<file path="config.mk">
export PLATFORM = ihp-sg13g2
export DESIGN_NAME = multicycle_ctrl_fsm
export DESIGN_NICKNAME = d
export VERILOG_FILES = /design/src/rtl/core_pkg.sv /design/src/rtl/ctrl_alu_decode.sv /design/src/rtl/multicycle_ctrl_fsm.sv
export SDC_FILE = /design/constraint.sdc
export NUM_CORES = 1
export LEC_CHECK = 0
export ABC_AREA = 1
export BUFFER_PORTS_ARGS = -buffer_cell sg13g2_buf_2
export CAP_MARGIN = 20
export CORE_MARGIN = 24
export CORE_UTILIZATION = 41
export CTS_CLUSTER_DIAMETER = 30
export DETAILED_ROUTE_END_ITERATION = 6
export PLACE_DENSITY = 0.8
export SLEW_MARGIN = 20
export SYNTH_ARGS = -nofsm -noshare
export SYNTH_HDL_FRONTEND = slang
export SYNTH_SLANG_ARGS = --single-unit
</file>
<file path="constraint.sdc">
create_clock -name clk -period 0.9 [get_ports clk]
set_input_delay 0.045 -clock clk [delete_from_list [all_inputs] [get_ports clk]]
set_output_delay 0.045 -clock clk [all_outputs]
set_load 0.02 [all_outputs]
</file>
<file path="src/rtl/core_pkg.sv">
// Shared definitions for the RV64I multicycle control unit: FSM state
// encoding, opcode constants and the datapath mux/ALU select encodings.
// Optional feature macro used by the control FSM: EXC_TRAP_EN.
package core_pkg;

    typedef enum logic [3:0] {
        FETCH  = 4'd0,
        DECODE = 4'd1,
        EXEC_R = 4'd2,
        EXEC_I = 4'd3,
        ADDR   = 4'd4,
        MEM_RD = 4'd5,
        MEM_WB = 4'd6,
        MEM_WR = 4'd7,
        ALU_WB = 4'd8,
        BRANCH = 4'd9,
        JAL    = 4'd10,
        JALR   = 4'd11,
        LUI    = 4'd12,
        TRAP   = 4'd13,
        ERR    = 4'd14
    } state_e;

    localparam logic [6:0] OP_R    = 7'b0110011;
    localparam logic [6:0] OP_IMM  = 7'b0010011;
    localparam logic [6:0] OP_LD   = 7'b0000011;
    localparam logic [6:0] OP_SD   = 7'b0100011;
    localparam logic [6:0] OP_BR   = 7'b1100011;
    localparam logic [6:0] OP_JALR = 7'b1100111;
    localparam logic [6:0] OP_JAL  = 7'b1101111;
    localparam logic [6:0] OP_LUI  = 7'b0110111;

    typedef enum logic [2:0] {
        ALU_ADD   = 3'b000,
        ALU_SUB   = 3'b001,
        ALU_AND   = 3'b010,
        ALU_OR    = 3'b011,
        ALU_SLT   = 3'b100,
        ALU_PASSB = 3'b111
    } alu_op_e;

    typedef enum logic [1:0] {
        WB_ALUOUT = 2'b00,
        WB_MDR    = 2'b01,
        WB_PC     = 2'b10,
        WB_IMM    = 2'b11
    } wb_sel_e;

    typedef enum logic [1:0] {
        SRC_A_PC   = 2'b00,
        SRC_A_RS1  = 2'b01,
        SRC_A_ZERO = 2'b10
    } src_a_e;

    typedef enum logic [1:0] {
        SRC_B_RS2  = 2'b00,
        SRC_B_FOUR = 2'b01,
        SRC_B_IMM  = 2'b10
    } src_b_e;

    // States that hold a memory request open until mem_ready.
    function automatic logic is_mem_wait_state(input state_e s);
        return (s == FETCH) || (s == MEM_RD) || (s == MEM_WR);
    endfunction

endpackage

</file>
<file path="src/rtl/ctrl_alu_decode.sv">
// R-type ALU operation decode: funct3 / funct7[5] -> alu_op.
// Encodings this core does not implement fall back to add.
module ctrl_alu_decode
    import core_pkg::*;
(
    input  logic [2:0] funct3,
    input  logic       funct7_b5,
    output logic [2:0] alu_op
);

    // Pure lookup from the instruction function fields to the ALU select.
    always_comb begin
        alu_op = ALU_ADD;
        case (funct3)
            3'b000:  alu_op = funct7_b5 ? ALU_SUB : ALU_ADD;
            3'b010:  alu_op = ALU_SLT;
            3'b110:  alu_op = ALU_OR;
            3'b111:  alu_op = ALU_AND;
            default: alu_op = ALU_ADD;
        endcase
    end

endmodule

</file>
<file path="src/rtl/multicycle_ctrl_fsm.sv">
// Multicycle control FSM for the RV64I core. Sequences one instruction at a
// time from FETCH to writeback and drives every datapath enable/mux select.
// Optional macro EXC_TRAP_EN: illegal opcodes save EPC and redirect the PC to
// TRAP_VECTOR; without it an illegal opcode is a one-cycle no-op.
module multicycle_ctrl_fsm
    import core_pkg::*;
#(
    parameter logic [63:0] TRAP_VECTOR = 64'h0000_0000_0000_00FF,
    parameter int unsigned MEM_TIMEOUT = 16
) (
    input  logic        clk,
    input  logic        reset,
    input  logic [31:0] instr,
    input  logic        alu_zero,
    input  logic        alu_lt,
    input  logic        mem_ready,
    output logic        pc_write,
    output logic        pc_write_cond,
    output logic        ir_write,
    output logic        mem_read,
    output logic        mem_write,
    output logic        iord,
    output logic        reg_write,
    output logic [1:0]  wb_sel,
    output logic [1:0]  alu_src_a,
    output logic [1:0]  alu_src_b,
    output logic [2:0]  alu_op,
    output logic        epc_write,
    output logic        err,
    output logic [3:0]  state_o
);

    localparam int unsigned      CNT_W    = $clog2(MEM_TIMEOUT + 1);
    localparam logic [CNT_W-1:0] CNT_LAST = CNT_W'(MEM_TIMEOUT - 1);

    state_e           state_reg, state_next;
    logic [CNT_W-1:0] wait_cnt_reg, wait_cnt_next;
    logic             err_reg;

    logic [6:0] opcode;
    logic [2:0] funct3;
    logic [2:0] r_alu_op;
    logic       taken;
    logic       mem_wait;
    logic       run;

    logic    pc_write_d, pc_write_cond_d, ir_write_d, mem_read_d, mem_write_d;
    logic    iord_d, reg_write_d, epc_write_d;
    wb_sel_e wb_sel_d;
    src_a_e  src_a_d;
    src_b_e  src_b_d;
    alu_op_e alu_op_d;

    // The trap target is muxed into the PC by the datapath, which shares this
    // parameter; only the opcode/funct fields of the IR steer control here.
    logic unused_inputs;
    assign unused_inputs = ^{instr[31], instr[29:15], instr[11:7], alu_lt, TRAP_VECTOR};

    assign opcode = instr[6:0];
    assign funct3 = instr[14:12];

    ctrl_alu_decode u_alu_decode (
        .funct3    (funct3),
        .funct7_b5 (instr[30]),
        .alu_op    (r_alu_op)
    );

    // Only beq/bne are resolved here; any other funct3 is treated as not taken.
    assign taken = (funct3 == 3'b000) ? alu_zero :
                   (funct3 == 3'b001) ? ~alu_zero : 1'b0;

    assign mem_wait = is_mem_wait_state(state_reg) && !mem_ready;

    // Next-state, Moore outputs and the memory-wait watchdog.
    always_comb begin
        state_next      = state_reg;
        wait_cnt_next   = '0;
        pc_write_d      = 1'b0;
        pc_write_cond_d = 1'b0;
        ir_write_d      = 1'b0;
        mem_read_d      = 1'b0;
        mem_write_d     = 1'b0;
        iord_d          = 1'b0;
        reg_write_d     = 1'b0;
        epc_write_d     = 1'b0;
        wb_sel_d        = WB_ALUOUT;
        src_a_d         = SRC_A_PC;
        src_b_d         = SRC_B_RS2;
        alu_op_d        = ALU_ADD;

        case (state_reg)
            FETCH: begin
                mem_read_d = 1'b1;
                src_b_d    = SRC_B_FOUR;
                if (mem_ready) begin
                    ir_write_d = 1'b1;
                    pc_write_d = 1'b1;
                    state_next = DECODE;
                end
            end
            DECODE: begin
                // Branch target is precomputed into ALUOut while dispatching.
                src_b_d = SRC_B_IMM;
                case (opcode)
                    OP_R:          state_next = EXEC_R;
                    OP_IMM:        state_next = EXEC_I;
                    OP_LD, OP_SD:  state_next = ADDR;
                    OP_BR:         state_next = BRANCH;
                    OP_JALR:       state_next = JALR;
                    OP_JAL:        state_next = JAL;
                    OP_LUI:        state_next = LUI;
                    default:       state_next = TRAP;
                endcase
            end
            EXEC_R: begin
                src_a_d    = SRC_A_RS1;
                alu_op_d   = alu_op_e'(r_alu_op);
                state_next = ALU_WB;
            end
            EXEC_I: begin
                src_a_d    = SRC_A_RS1;
                src_b_d    = SRC_B_IMM;
                state_next = ALU_WB;
            end
            ALU_WB: begin
                reg_write_d = 1'b1;
                state_next  = FETCH;
            end
            ADDR: begin
                src_a_d    = SRC_A_RS1;
                src_b_d    = SRC_B_IMM;
                state_next = (opcode == OP_SD) ? MEM_WR : MEM_RD;
            end
            MEM_RD: begin
                mem_read_d = 1'b1;
                iord_d     = 1'b1;
                if (mem_ready) state_next = MEM_WB;
            end
            MEM_WB: begin
                reg_write_d = 1'b1;
                wb_sel_d    = WB_MDR;
                state_next  = FETCH;
            end
            MEM_WR: begin
                mem_write_d = 1'b1;
                iord_d      = 1'b1;
                if (mem_ready) state_next = FETCH;
            end
            BRANCH: begin
                src_a_d         = SRC_A_RS1;
                alu_op_d        = ALU_SUB;
                pc_write_cond_d = taken;
                state_next      = FETCH;
            end
            JAL: begin
                pc_write_d  = 1'b1;
                reg_write_d = 1'b1;
                wb_sel_d    = WB_PC;
                state_next  = FETCH;
            end
            JALR: begin
                pc_write_d  = 1'b1;
                reg_write_d = 1'b1;
                wb_sel_d    = WB_PC;
                src_a_d     = SRC_A_RS1;
                src_b_d     = SRC_B_IMM;
                state_next  = FETCH;
            end
            LUI: begin
                reg_write_d = 1'b1;
                wb_sel_d    = WB_IMM;
                state_next  = FETCH;
            end
            TRAP: begin
`ifdef EXC_TRAP_EN
                epc_write_d = 1'b1;
                pc_write_d  = 1'b1;
`else
                epc_write_d = 1'b0;
`endif
                state_next = FETCH;
            end
            ERR: begin
                state_next = ERR;
            end
            default: begin
                state_next = FETCH;
            end
        endcase

        // Any cycle a request is held unanswered counts toward the timeout;
        // the counter clears itself on ready or on leaving the state.
        if (mem_wait) begin
            if (wait_cnt_reg == CNT_LAST) begin
                state_next = ERR;
            end else begin
                wait_cnt_next = wait_cnt_reg + CNT_W'(1);
            end
        end
    end

    // State, wait counter and sticky error flag.
    always_ff @(posedge clk) begin
        if (reset) begin
            state_reg    <= FETCH;
            wait_cnt_reg <= '0;
            err_reg      <= 1'b0;
        end else begin
            state_reg    <= state_next;
            wait_cnt_reg <= wait_cnt_next;
            if (state_next == ERR) err_reg <= 1'b1;
        end
    end

    // Reset masks every output so no write can slip out during the reset cycle.
    assign run           = ~reset;
    assign pc_write      = run & pc_write_d;
    assign pc_write_cond = run & pc_write_cond_d;
    assign ir_write      = run & ir_write_d;
    assign mem_read      = run & mem_read_d;
    assign mem_write     = run & mem_write_d;
    assign iord          = run & iord_d;
    assign reg_write     = run & reg_write_d;
    assign epc_write     = run & epc_write_d;
    assign wb_sel        = wb_sel_d & {2{run}};
    assign alu_src_a     = src_a_d & {2{run}};
    assign alu_src_b     = src_b_d & {2{run}};
    assign alu_op        = alu_op_d & {3{run}};
    assign err           = run & err_reg;
    assign state_o       = state_reg & {4{run}};

endmodule

</file>
# Yosys cells after proc, flatten, opt, wreduce, memory -nomap -nowiden
# Index checks and enable logic that the tools add are counted.
# word_totals
register_bits,10
input_bits,37
elab_cells,86
# op_classes
addsub,1
eq_ne,27
muxes,24
bitwise,16
n_reduce_logical,15
# ops
op,count
$pmux W4 S7,2
$eq A4 B4 Y1 const B,7
$eq A7 B6 Y1 const B,3
$eq A7 B7 Y1 const B,3
$mux W4,5
$eq A4 B3 Y1 const B,4
$pmux W3 S4,1
$mux W1,11
$reduce_or A2 Y1,5
$reduce_or A5 Y1,2
$and A1 B1 Y1,8
$eq A4 B2 Y1 const B,2
$eq A7 B2 Y1 const B,1
$eq A7 B5 Y1 const B,1
$and A2 B2 Y2,3
$eq A3 B3 Y1 const B,2
$pmux W2 S3,1
$pmux W3 S2,1
$add A5 B1 Y5 const B,1
$eq A5 B4 Y1 const B,1
$and A4 B4 Y4,1
$eq A4 B1 Y1 const B,1
$logic_not A4 Y1,1
$pmux W2 S2,1
12 further kinds,15

# Depth between registers and ports, before layout
# Gate-level depths: netlist (run 1).
# depth
word_depth,7
ltp_mapped,8

# Cells and area by module
# A second synthesis (run 1) with hierarchy kept.
# unflattened
cells_unflattened,153
hier_area_um2,1636.6
# by_module_without_submodules
module,instances,cells_per_inst,area_each_um2,seq_area_each_um2
multicycle_ctrl_fsm,1,144,1558.6,489.9
ctrl_alu_decode,1,9,78.0,0.0

# Worst setup path before layout (run 1)
# No wires, ideal clock.
# synth_path
path_kind,reg2out
from,reg state_reg[2]
to,out reg_write
arrival_time_ps,857
required_time_ps,855
setup_slack_ps,-2
stages_incl_launch_ff,6
n_path_buf,0
path_cell_list,dfrbpq_1 > inv_1 > nor2_1 > nand3_1 > nand2_1 > a21o_1
# synth_via
elab_chain_cells,4
word_cells_on_any_way,8
cone_classes,eq/ne: 5; mux: 1; bitwise: 1; reduce/logical: 1
# synth_rtl
item,line,text
from (decl),multicycle_ctrl_fsm.sv:36,"state_e state_reg, state_next;"
from (signal assigned),multicycle_ctrl_fsm.sv:209,state_reg <= state_next;
$eq A4 B4 Y1 or $eq A4 B3 Y1 (tied branches),multicycle_ctrl_fsm.sv:91,case (state_reg)
$reduce_or A5 Y1 (no source line) (*),-,
$mux W1 (*),multicycle_ctrl_fsm.sv:91,
$and A1 B1 Y1 (*),multicycle_ctrl_fsm.sv:223,assign reg_write = run & reg_write_d;
to (decl),multicycle_ctrl_fsm.sv:23,"output logic reg_write,"
# Mark *: on every way between the ends. The rest lies on a longest branch, timed or not.

# Final worst setup path (run 1)
# layout_path
from,reg state_reg[2]
to,reg wait_cnt_reg[1]
# layout_via
elab_chain_cells,6
word_cells_on_any_way,8
cone_classes,eq/ne: 2; bitwise: 1; reduce/logical: 5
# layout_rtl
item,line,text
$eq A4 B3 Y1 or $logic_not A4 Y1 (tied branches),core_pkg.sv:63,return (s == FETCH) || (s == MEM_RD) || (s == MEM_WR);
$logic_or A1 B1 Y1,core_pkg.sv:63,
$logic_or A1 B1 Y1 (*),core_pkg.sv:63,
$logic_and A1 B1 Y1 (*),multicycle_ctrl_fsm.sv:72,assign mem_wait = is_mem_wait_state(state_reg) && !mem_ready;
$not A1 Y1 (no source line) (*),-,
$reduce_or A3 Y1 (no source line) (*),-,
to (signal assigned),multicycle_ctrl_fsm.sv:210,wait_cnt_reg <= wait_cnt_next;
to (decl),multicycle_ctrl_fsm.sv:37,"logic [CNT_W-1:0] wait_cnt_reg, wait_cnt_next;"
# Marks and branches as above.
# A chain may end at the register's enable or synchronous reset.

==> results.toml, run 1 <==
[finish]
drive_gt1_frac = 0.392
fin_cells = 232
num_antenna_cells = 0
stdcell_area_um2 = 2480
final_cell_mix = "buf_2, buf_1, nand2_1, nor2_1, nor2_2"
largest_reg_flops = 5
final_nets = 271
final_common_cell = "buf_2"
syn_to_final_growth_pct = 52.6

[hold_path]
worst_hold_path.endpoint = "wait_cnt_reg[3]$_SDFF_PP0_"
hold_class = "input pin to flip-flop"
worstHoldStart = "mem_ready"
hold_path_depth = 4

[drt]
drt_iter0_markers = 121
metal2_length_um = 2460
vias = 1226
route.metal3.wl_um = 2000
metal4WireLength_um = 229
drt-pass1-iter-count = 4
drt-wirelength-per-cell_um = 20.2
final_antenna_net_count = 0
wirelength_um = 4690
via_per_inst = 5.28
drc = 0

[power]
p_sw_frac = 0.375
cellPowerDensity_nw_per_um2 = 791
combPwrFrac = 0.534
leakage_uw = 0.101
clock_power_share = 0.079
seq_power_share = 0.388
p_int_uw = 1230
power.switching_uw = 736
vdd_drop_max_mv = 6.55

[placed_design]
place_congestion = 0.600
place_area_um2 = 2150
io_buffer_count = 34
dp_cells = 212
hpwl_um = 3660

[synth]
seq_area_frac_synth = 0.301
ys.flop_type = "dfrbpq_1"
avgSynthCellArea_um2 = 10.9
synth_area_um2 = 1630
synthCells = 149
yosysWarnings = 1
netlist_top_cells_area = "dfrbpq_1, nand2_1, nor2_1"
synth_top_area_share = 0.301
synth_top_cell_by_area = "dfrbpq_1"
yosysUniqueCellTypes = 25
synth_seq_cells = 10

[timing]
rsz0062_at_grt = "true"
final.min_clock_period_ns = 1.04
fmax_mhz = 961
hold_viol = 0
skew_ns = 0.00218
drv_fanout = 0
layout_worst_path_cycle_share = 1.16
finalSetupViolations = 25
drv_slew = 0
tightest_slew_ns = 0.176
fin_ws_ns = -0.141
relSlewSlack = 0.930

[critical_path]
worstPathArrival_ns = 1.07
setup.worst_path.end_class = "flip-flop"
cp.required_ns = 0.93
worstRegToRegCells = 7
cp_max_fo = 4
rr_startpoint = "state_reg[2]$_SDFF_PP0_"
rr_endpoint = "wait_cnt_reg[1]$_SDFF_PP0_"
critical_path_class = "flip-flop to flip-flop"
r2r_slack_ns = -0.14
startpoint_type = "flip-flop"

[clock_network]
clock_path_buffers = 2
clock-sinks = 10
numCtsBuffers = 3
h-tree-depth = 1
clkTransAtPathRegs_ns = 0.06
cts_tree = "built"
cts-root-buf = "buf_2"
clk_latency_ns = 0.15

[die]
fp.coreArea_um2 = 3800
die_x_um = 111
die_h_um = 111
die-area_um2 = 12300
start_util = 0.427
pin_count = 59
taps = 0
num_rows = 16

[global_route]
antenna_found_initial = 0
grt_max_degree = 9
overflow = 0
grt_pass1_vias = 1202
grt_pass1_wl_um = 7230
gr-usage-all-layers = 0.0509

[status]
status = "finished with violations"
violations = "setup timing"

[flow_run]
drv_cap = 0
[synthesized netlist by cell type, drive strengths merged, types with 2 or more instances]
cell,n
nand2,35
nor3,7
o21ai,4
a21o,2
dfrbpq,10
buf,3
a21oi,7
nand3,12
nand2b,2
inv,19
nor2,34
nor2b,9
[power groups by stage]
stage / Clock, uW / Sequential (uW) / Combinational, uW
final: 154 / 761 / 1050
after floorplan: 0 / 749 / 446
after global routing: 177 / 764 / 1130
after global placement: 0 / 748 / 746
after detailed placement: 0 / 754 / 771
after CTS: 161 / 749 / 926
[worst max-delay path, cell delays in order, from the launching register on]
cell      delay, ns
dfrbpq_2       0.22
nor2_2         0.12
buf_1          0.10
nand2_2        0.06
a21oi_2        0.10
nor2b_2        0.16
nand2_2        0.09
nor3_2         0.08
[layout make-up]
cell class	instances	area (um2)
tie	12	87.1
multi-input combinational	115	1090
fill	192	1320
clock buffer	3	27.2
timing repair buffer	73	662
inverter	19	122
sequential	10	497
[kinds of logic (layout without fill, tap and decap cells)]
| kind of cell | after synthesis | in the layout | share of synthesized area |
|---|---|---|---|
| AOI/OAI and AO/OA | 13 | 13 | 0.0804 |
| buffers and inverters | 22 | 95 | 0.0826 |
| DFF | 10 | 10 | 0.301 |
| other | 2 | 12 | 0.00893 |
| and+or+nand+nor | 102 | 102 | 0.527 |
[repair_timing]
item                       4_1_cts  5_1_grt
resized for setup               29       14
hold buffers                     0        0
setup buffers                   13       10
pin swaps                       14       16
setup endpoints to repair       23       25
[through the flow]
stage	utilization	TNS [ns]	total power (uW)	worst slack, ns	hold WS, ns
floorplan	-	0	1190	0.0171	0.130
global placement	0.564	0	1490	0.00504	0.267
detailed placement	0.564	-0.245	1520	-0.0473	0.275
CTS	0.625	-1.14	1840	-0.117	0.130
global route	0.652	-3.40	2080	-0.199	0.137
finish	0.652	-1.78	1960	-0.141	0.139
[layer usage]
| metal | track usage | share of wire |
|---|---|---|
| Metal5 | 0 | 0 |
| Metal4 | 0.00271 | 0.049 |
| Metal2 | 0.134 | 0.52 |
| Metal3 | 0.0748 | 0.43 |
[how the worst max path moves through the flow]
stage | to | start | cells past startpoint
2_1_floorplan | alu_op[2] | state_reg[3]$_SDFF_PP0_ | 7
3_3_place_gp | state_reg[1]$_SDFF_PP0_ | state_reg[3]$_SDFF_PP0_ | 8
3_5_place_dp | wait_cnt_reg[1]$_SDFF_PP0_ | state_reg[3]$_SDFF_PP0_ | 6
4_1_cts | pc_write | state_reg[3]$_SDFF_PP0_ | 5
5_1_grt | reg_write | state_reg[1]$_SDFF_PP0_ | 7
6_report | wait_cnt_reg[1]$_SDFF_PP0_ | state_reg[2]$_SDFF_PP0_ | 7
Note: power is estimated with default switching activity, not from simulation.
==> run 2, diff against run 1 <==
--- a/config.mk
+++ b/config.mk
@@ -13,6 +13,7 @@
 export CTS_CLUSTER_DIAMETER = 30
 export DETAILED_ROUTE_END_ITERATION = 6
 export PLACE_DENSITY = 0.8
+export RECOVER_POWER = 25
 export SLEW_MARGIN = 20
 export SYNTH_ARGS = -nofsm -noshare
 export SYNTH_HDL_FRONTEND = slang
==> run 2 against run 1 <==
The run still ends with setup timing unresolved; sequential cell count unchanged; cell count unchanged; routed wire length about the same; global-route usage unchanged; worst hold slack about the same; clock power about the same; via count up 0.57%; sequential share of layout area about the same; largest cell class unchanged; highest routed layer unchanged.
==> results.toml, run 2 (synthesis gave the netlist of run 1 again) <==
[clock_network]
clk_latency_ns = 0.15
clock-sinks = 10
clkTransAtPathRegs_ns = 0.06
numCtsBuffers = 3
clock_path_buffers = 2
h-tree-depth = 1
cts_tree = "built"
cts-root-buf = "buf_2"

[timing]
finalSetupViolations = 25
fmax_mhz = 960
relSlewSlack = 0.934
drv_slew = 0
fin_ws_ns = -0.141
tightest_slew_ns = 0.165
final.min_clock_period_ns = 1.04
layout_worst_path_cycle_share = 1.16
skew_ns = 0.00189
drv_fanout = 0
hold_viol = 0
rsz0062_at_grt = "true"

[finish]
drive_gt1_frac = 0.388
final_nets = 271
largest_reg_flops = 5
fin_cells = 232
nFillCells = 191
num_antenna_cells = 0
final_common_cell = "buf_2"
syn_to_final_growth_pct = 52.5
final_cell_mix = "buf_2, buf_1, nand2_1, nor2_1, nor2_2"
multiInputGateArea_um2 = 1090
area.sequential_um2 = 497
stdcell_area_um2 = 2480

[critical_path]
path_depth = 7
worstPathArrival_ns = 1.07
critPathMostFrequentCell = "nand2_2"
critical_path_class = "flip-flop to flip-flop"
worstRegToRegCells = 7
cp.required_ns = 0.93
crit_chain = "nor2_2 > buf_1 > nand2_2 > a21oi_2 > nor2b_2 > nand2_2 > nor3_2"
max_stage_delay_ns = 0.22
setup.worst_path.end_class = "flip-flop"
slowest_stage = "dfrbpq_2"
critPathTopFamily = "simple AND/OR/NAND/NOR gates"
cp_max_fo = 4
crit_path_start = "state_reg[2]$_SDFF_PP0_"
r2r_slack_ns = -0.14
cp_num_buf_inv = 1
startpoint_type = "flip-flop"
crit_end = "wait_cnt_reg[1]$_SDFF_PP0_"
rr_endpoint = "wait_cnt_reg[1]$_SDFF_PP0_"
rr_startpoint = "state_reg[2]$_SDFF_PP0_"

[status]
violations = "setup timing"
status = "finished with violations"

[placed_design]
place_ws_ns = -0.0473
io_buffer_count = 34
dp_cells = 212
place_congestion = 0.600
hpwl_um = 3660
place_area_um2 = 2150

[die]
start_util = 0.427
taps = 0
num_rows = 16
die_x_um = 111
die-area_um2 = 12300
fp.coreArea_um2 = 3800
pin_count = 59
die_h_um = 111

[flow_run]
drv_cap = 0

[power]
cellPowerDensity_nw_per_um2 = 792
p_int_uw = 1230
combPwrFrac = 0.534
seq_power_share = 0.388
p_sw_frac = 0.375
power.switching_uw = 735
vdd_drop_max_mv = 7.35
leakage_uw = 0.102
clock_power_share = 0.079
p_total_uw = 1960

[global_route]
grt_pass1_wl_um = 7230
gr-usage-all-layers = 0.0509
antenna_found_initial = 0
grt_pass1_vias = 1202
grt_max_degree = 9
overflow = 0

[drt]
vias = 1233
drt-pass1-iter-count = 4
drc = 0
route.metal3.wl_um = 2000
drt-wirelength-per-cell_um = 20.2
metal2_length_um = 2440
drt_iter0_markers = 112
wirelength_um = 4680
final_antenna_net_count = 0
metal4WireLength_um = 246
via_per_inst = 5.31

[hold_path]
hold_class = "input pin to flip-flop"
worstHoldStart = "mem_ready"
-- run 2: cell type report --
type	instances	area share
clock buffer	3	0.0110
tie	12	0.0351
sequential	10	0.201
multi-input combinational	115	0.438
timing repair buffer	73	0.266
inverter	19	0.0490
-- run 2: worst min path at each step --
stage                     cells after the start  slack [ns]                    endpoint
after floorplan                               1        0.13                  state_o[2]
after global placement                        1        0.27  wait_cnt_reg[0]$_SDFF_PP0_
after detailed placement                      1        0.27  wait_cnt_reg[0]$_SDFF_PP0_
after CTS                                     4        0.13  wait_cnt_reg[3]$_SDFF_PP0_
after global routing                          4        0.14  wait_cnt_reg[3]$_SDFF_PP0_
final                                         4        0.14  wait_cnt_reg[3]$_SDFF_PP0_
-- run 2: worst min-delay path, stage by stage --
cell	delay, ns
buf_2	0.08
a21oi_2	0.05
nand4_1	0.05
nor2_1	0.03
-- run 2: stage by stage --
step	TNS [ns]	hold WS, ns	utilization
after floorplan	0	0.130	-
after global routing	-3.40	0.137	0.652
final	-1.78	0.139	0.652
after global placement	0	0.267	0.564
after detailed placement	-0.245	0.275	0.564
after CTS	-1.14	0.130	0.625
-- run 2: layer usage --
layer / up-vias / track usage / share of wire
Metal1: 625 / - / -
Metal2: 554 / 0.134 / 0.52
Metal3: 54 / 0.0748 / 0.43
Metal4: 0 / 0.00271 / 0.053
Metal5: - / 0 / 0
-- run 2: what timing repair did --
action / 4_1_cts / 5_1_grt
pin swaps: 14 / 16
setup buffers: 13 / 10
endpoints found under the setup margin: 23 / 25
hold buffers: 0 / 0
gates resized for setup: 29 / 14
endpoints found under the hold margin: 0 / 0
-- run 2: power groups by stage --
stage | Clock (uW) | Combinational, uW | Sequential [uW]
after floorplan | 0 | 446 | 749
after global placement | 0 | 746 | 748
after detailed placement | 0 | 771 | 754
after CTS | 161 | 926 | 749
after global routing | 177 | 1130 | 764
final | 154 | 1050 | 761
==> run 3, diff against run 2 <==
--- a/config.mk
+++ b/config.mk
@@ -6,13 +6,13 @@
 export NUM_CORES = 1
 export LEC_CHECK = 0
 export ABC_AREA = 1
-export BUFFER_PORTS_ARGS = -buffer_cell sg13g2_buf_2
 export CAP_MARGIN = 20
 export CORE_MARGIN = 24
-export CORE_UTILIZATION = 41
+export CORE_UTILIZATION = 40
 export CTS_CLUSTER_DIAMETER = 30
 export DETAILED_ROUTE_END_ITERATION = 6
-export PLACE_DENSITY = 0.8
+export DONT_BUFFER_PORTS = 1
+export PLACE_DENSITY = 0.61
 export RECOVER_POWER = 25
 export SLEW_MARGIN = 20
 export SYNTH_ARGS = -nofsm -noshare
==> run 3 against run 2 <==
The run still ends with setup timing unresolved; clock power fell by 3%; worst hold slack lost 0.11 ns; largest power group unchanged; via count shrank 14%; final area fell by 9.2%; largest cell class unchanged.
==> results.toml, run 3 (synthesis gave the netlist of run 1 again) <==
[status]
status = "finished with violations"
violations = "setup timing"

[clock_network]
clk_latency_ns = 0.15
clock-sinks = 10
clock_path_buffers = 2
cts_hold_buf = 0
numCtsBuffers = 3
clkTransAtPathRegs_ns = 0.05
cts_tree = "built"
cts-root-buf = "buf_2"
h-tree-depth = 1

[critical_path]
cp.required_ns = 0.85
crit_chain = "buf_1 > nor2_2 > nand2_2 > nor2_2 > inv_2 > o21ai_1 > buf_2"
rr_endpoint = "state_reg[0]$_SDFF_PP0_"
r2r_slack_ns = -0.09
critical_path_class = "flip-flop to output pin"
cp_max_fo = 5
worstPathArrival_ns = 0.95
critPathTopFamily = "buffers and inverters"
max_stage_delay_ns = 0.22
rr_startpoint = "state_reg[3]$_SDFF_PP0_"
cp_num_buf_inv = 3
slowest_stage = "dfrbpq_2"
worstRegToRegCells = 8
critPathMostFrequentCell = "nor2_2"
setup.worst_path.end_class = "output pin"
startpoint_type = "flip-flop"

[timing]
layout_worst_path_cycle_share = 1.10
drv_fanout = 0
fmax_mhz = 1010
fin_ws_ns = -0.0909
relSlewSlack = 0.937
rsz0062_at_grt = "true"
finalSetupViolations = 19
skew_ns = 0.00133
drv_slew = 0
final.min_clock_period_ns = 0.991
tightest_slew_ns = 0.159
hold_viol = 0
setup_tns_ns = -1.24

[drt]
wirelength_um = 4010
drc = 0
final_antenna_net_count = 0
drt-pass1-iter-count = 4
drt_iter0_markers = 45
via_per_inst = 5.13
vias = 1056
drt-wirelength-per-cell_um = 19.5

[finish]
multiInputGateArea_um2 = 1100
drive_gt1_frac = 0.350
final_cell_mix = "buf_1, nand2_1, nor2_2, nor2_1, buf_2"
nFillCells = 226
area.sequential_um2 = 497
syn_to_final_growth_pct = 38.4
fin_cells = 206
final_nets = 245
final_common_cell = "buf_1"
num_antenna_cells = 0
largest_reg_flops = 5

[power]
leakage_uw = 0.110
p_sw_frac = 0.362
vdd_drop_max_mv = 8.17
seq_power_share = 0.407
power.switching_uw = 671
cellPowerDensity_nw_per_um2 = 825
p_int_uw = 1180
clock_power_share = 0.081
combPwrFrac = 0.512

[global_route]
overflow = 0
antenna_found_initial = 0
grt_pass1_wl_um = 6090
gr-usage-all-layers = 0.0440
grt_max_degree = 14
grt_pass1_vias = 1033

[placed_design]
place_congestion = 0.534
io_buffer_count = 0
dp_cells = 191
hpwl_um = 3290
place_ws_ns = -0.0162

[flow_run]
drv_cap = 0

[hold_path]
worst_hold_path.endpoint = "state_reg[0]$_SDFF_PP0_"
worstHoldStart = "reset"
hold_class = "input pin to flip-flop"
hold_path_depth = 3

[die]
fp.coreArea_um2 = 3830
die_x_um = 112
pin_count = 59
die-area_um2 = 12500
taps = 0
num_rows = 16
start_util = 0.424
die_h_um = 112
[run 3: cell types whose count changed in the layout (fill, tap and decap cells not counted), sizes merged]
cell,before,now
buf,76,50
[run 3: what timing repair did]
| item | in CTS | in global routing |
|---|---|---|
| gates resized for setup | 30 | 24 |
| pin swaps | 8 | 10 |
| setup buffers | 8 | 5 |
| setup endpoints to repair | 19 | 26 |
[run 3: worst min-delay path, delay by kind of cell]
family / cells / cell delay [ns]
AND/OR/NAND/NOR: 1 / 0.04
AO/OA/AOI/OAI: 2 / 0.07
[run 3: per-stage QoR]
step           hold WS [ns]  utilization  instance area, um2  total power [uW]
2_1_floorplan         0.130            -                1700              1190
3_3_place_gp          0.168        0.506                1940              1450
3_5_place_dp          0.168        0.506                1940              1450
4_1_cts              0.0211        0.552                2110              1740
5_1_grt              0.0327        0.587                2250              1980
6_report             0.0274        0.587                2250              1860
[run 3: power groups by stage]
stage	clock network, uW	logic (uW)	registers [uW]
3_3_place_gp	0	691	755
5_1_grt	179	1040	762
2_1_floorplan	0	446	749
4_1_cts	160	832	749
3_5_place_dp	0	697	754
6_report	150	950	755
[run 3: how the worst max path moves through the flow]
stage,startpoint,endpoint,depth (start not counted)
3_5_place_dp,state_reg[3]$_SDFF_PP0_,alu_src_a[0],7
3_3_place_gp,state_reg[0]$_SDFF_PP0_,wait_cnt_reg[2]$_SDFF_PP0_,5
5_1_grt,state_reg[0]$_SDFF_PP0_,alu_op[0],7
6_report,state_reg[0]$_SDFF_PP0_,alu_op[0],7
2_1_floorplan,state_reg[3]$_SDFF_PP0_,alu_op[2],7
4_1_cts,state_reg[3]$_SDFF_PP0_,alu_op[0],8
[run 3: routing by layer]
layer	global-route usage	up-vias	routed length [um]
Metal1	-	572	-
Metal2	0.115	463	2350
Metal3	0.0664	21	1580
Metal4	0	0	76
Metal5	0	-	0
[run 3: area by class of cell]
class | count | area share
repair buffers | 47 | 0.183
flip-flops and latches | 10 | 0.221
clock buffers | 3 | 0.0121
tie cells | 12 | 0.0387
multi-input cells | 115 | 0.491
inverters | 19 | 0.0540
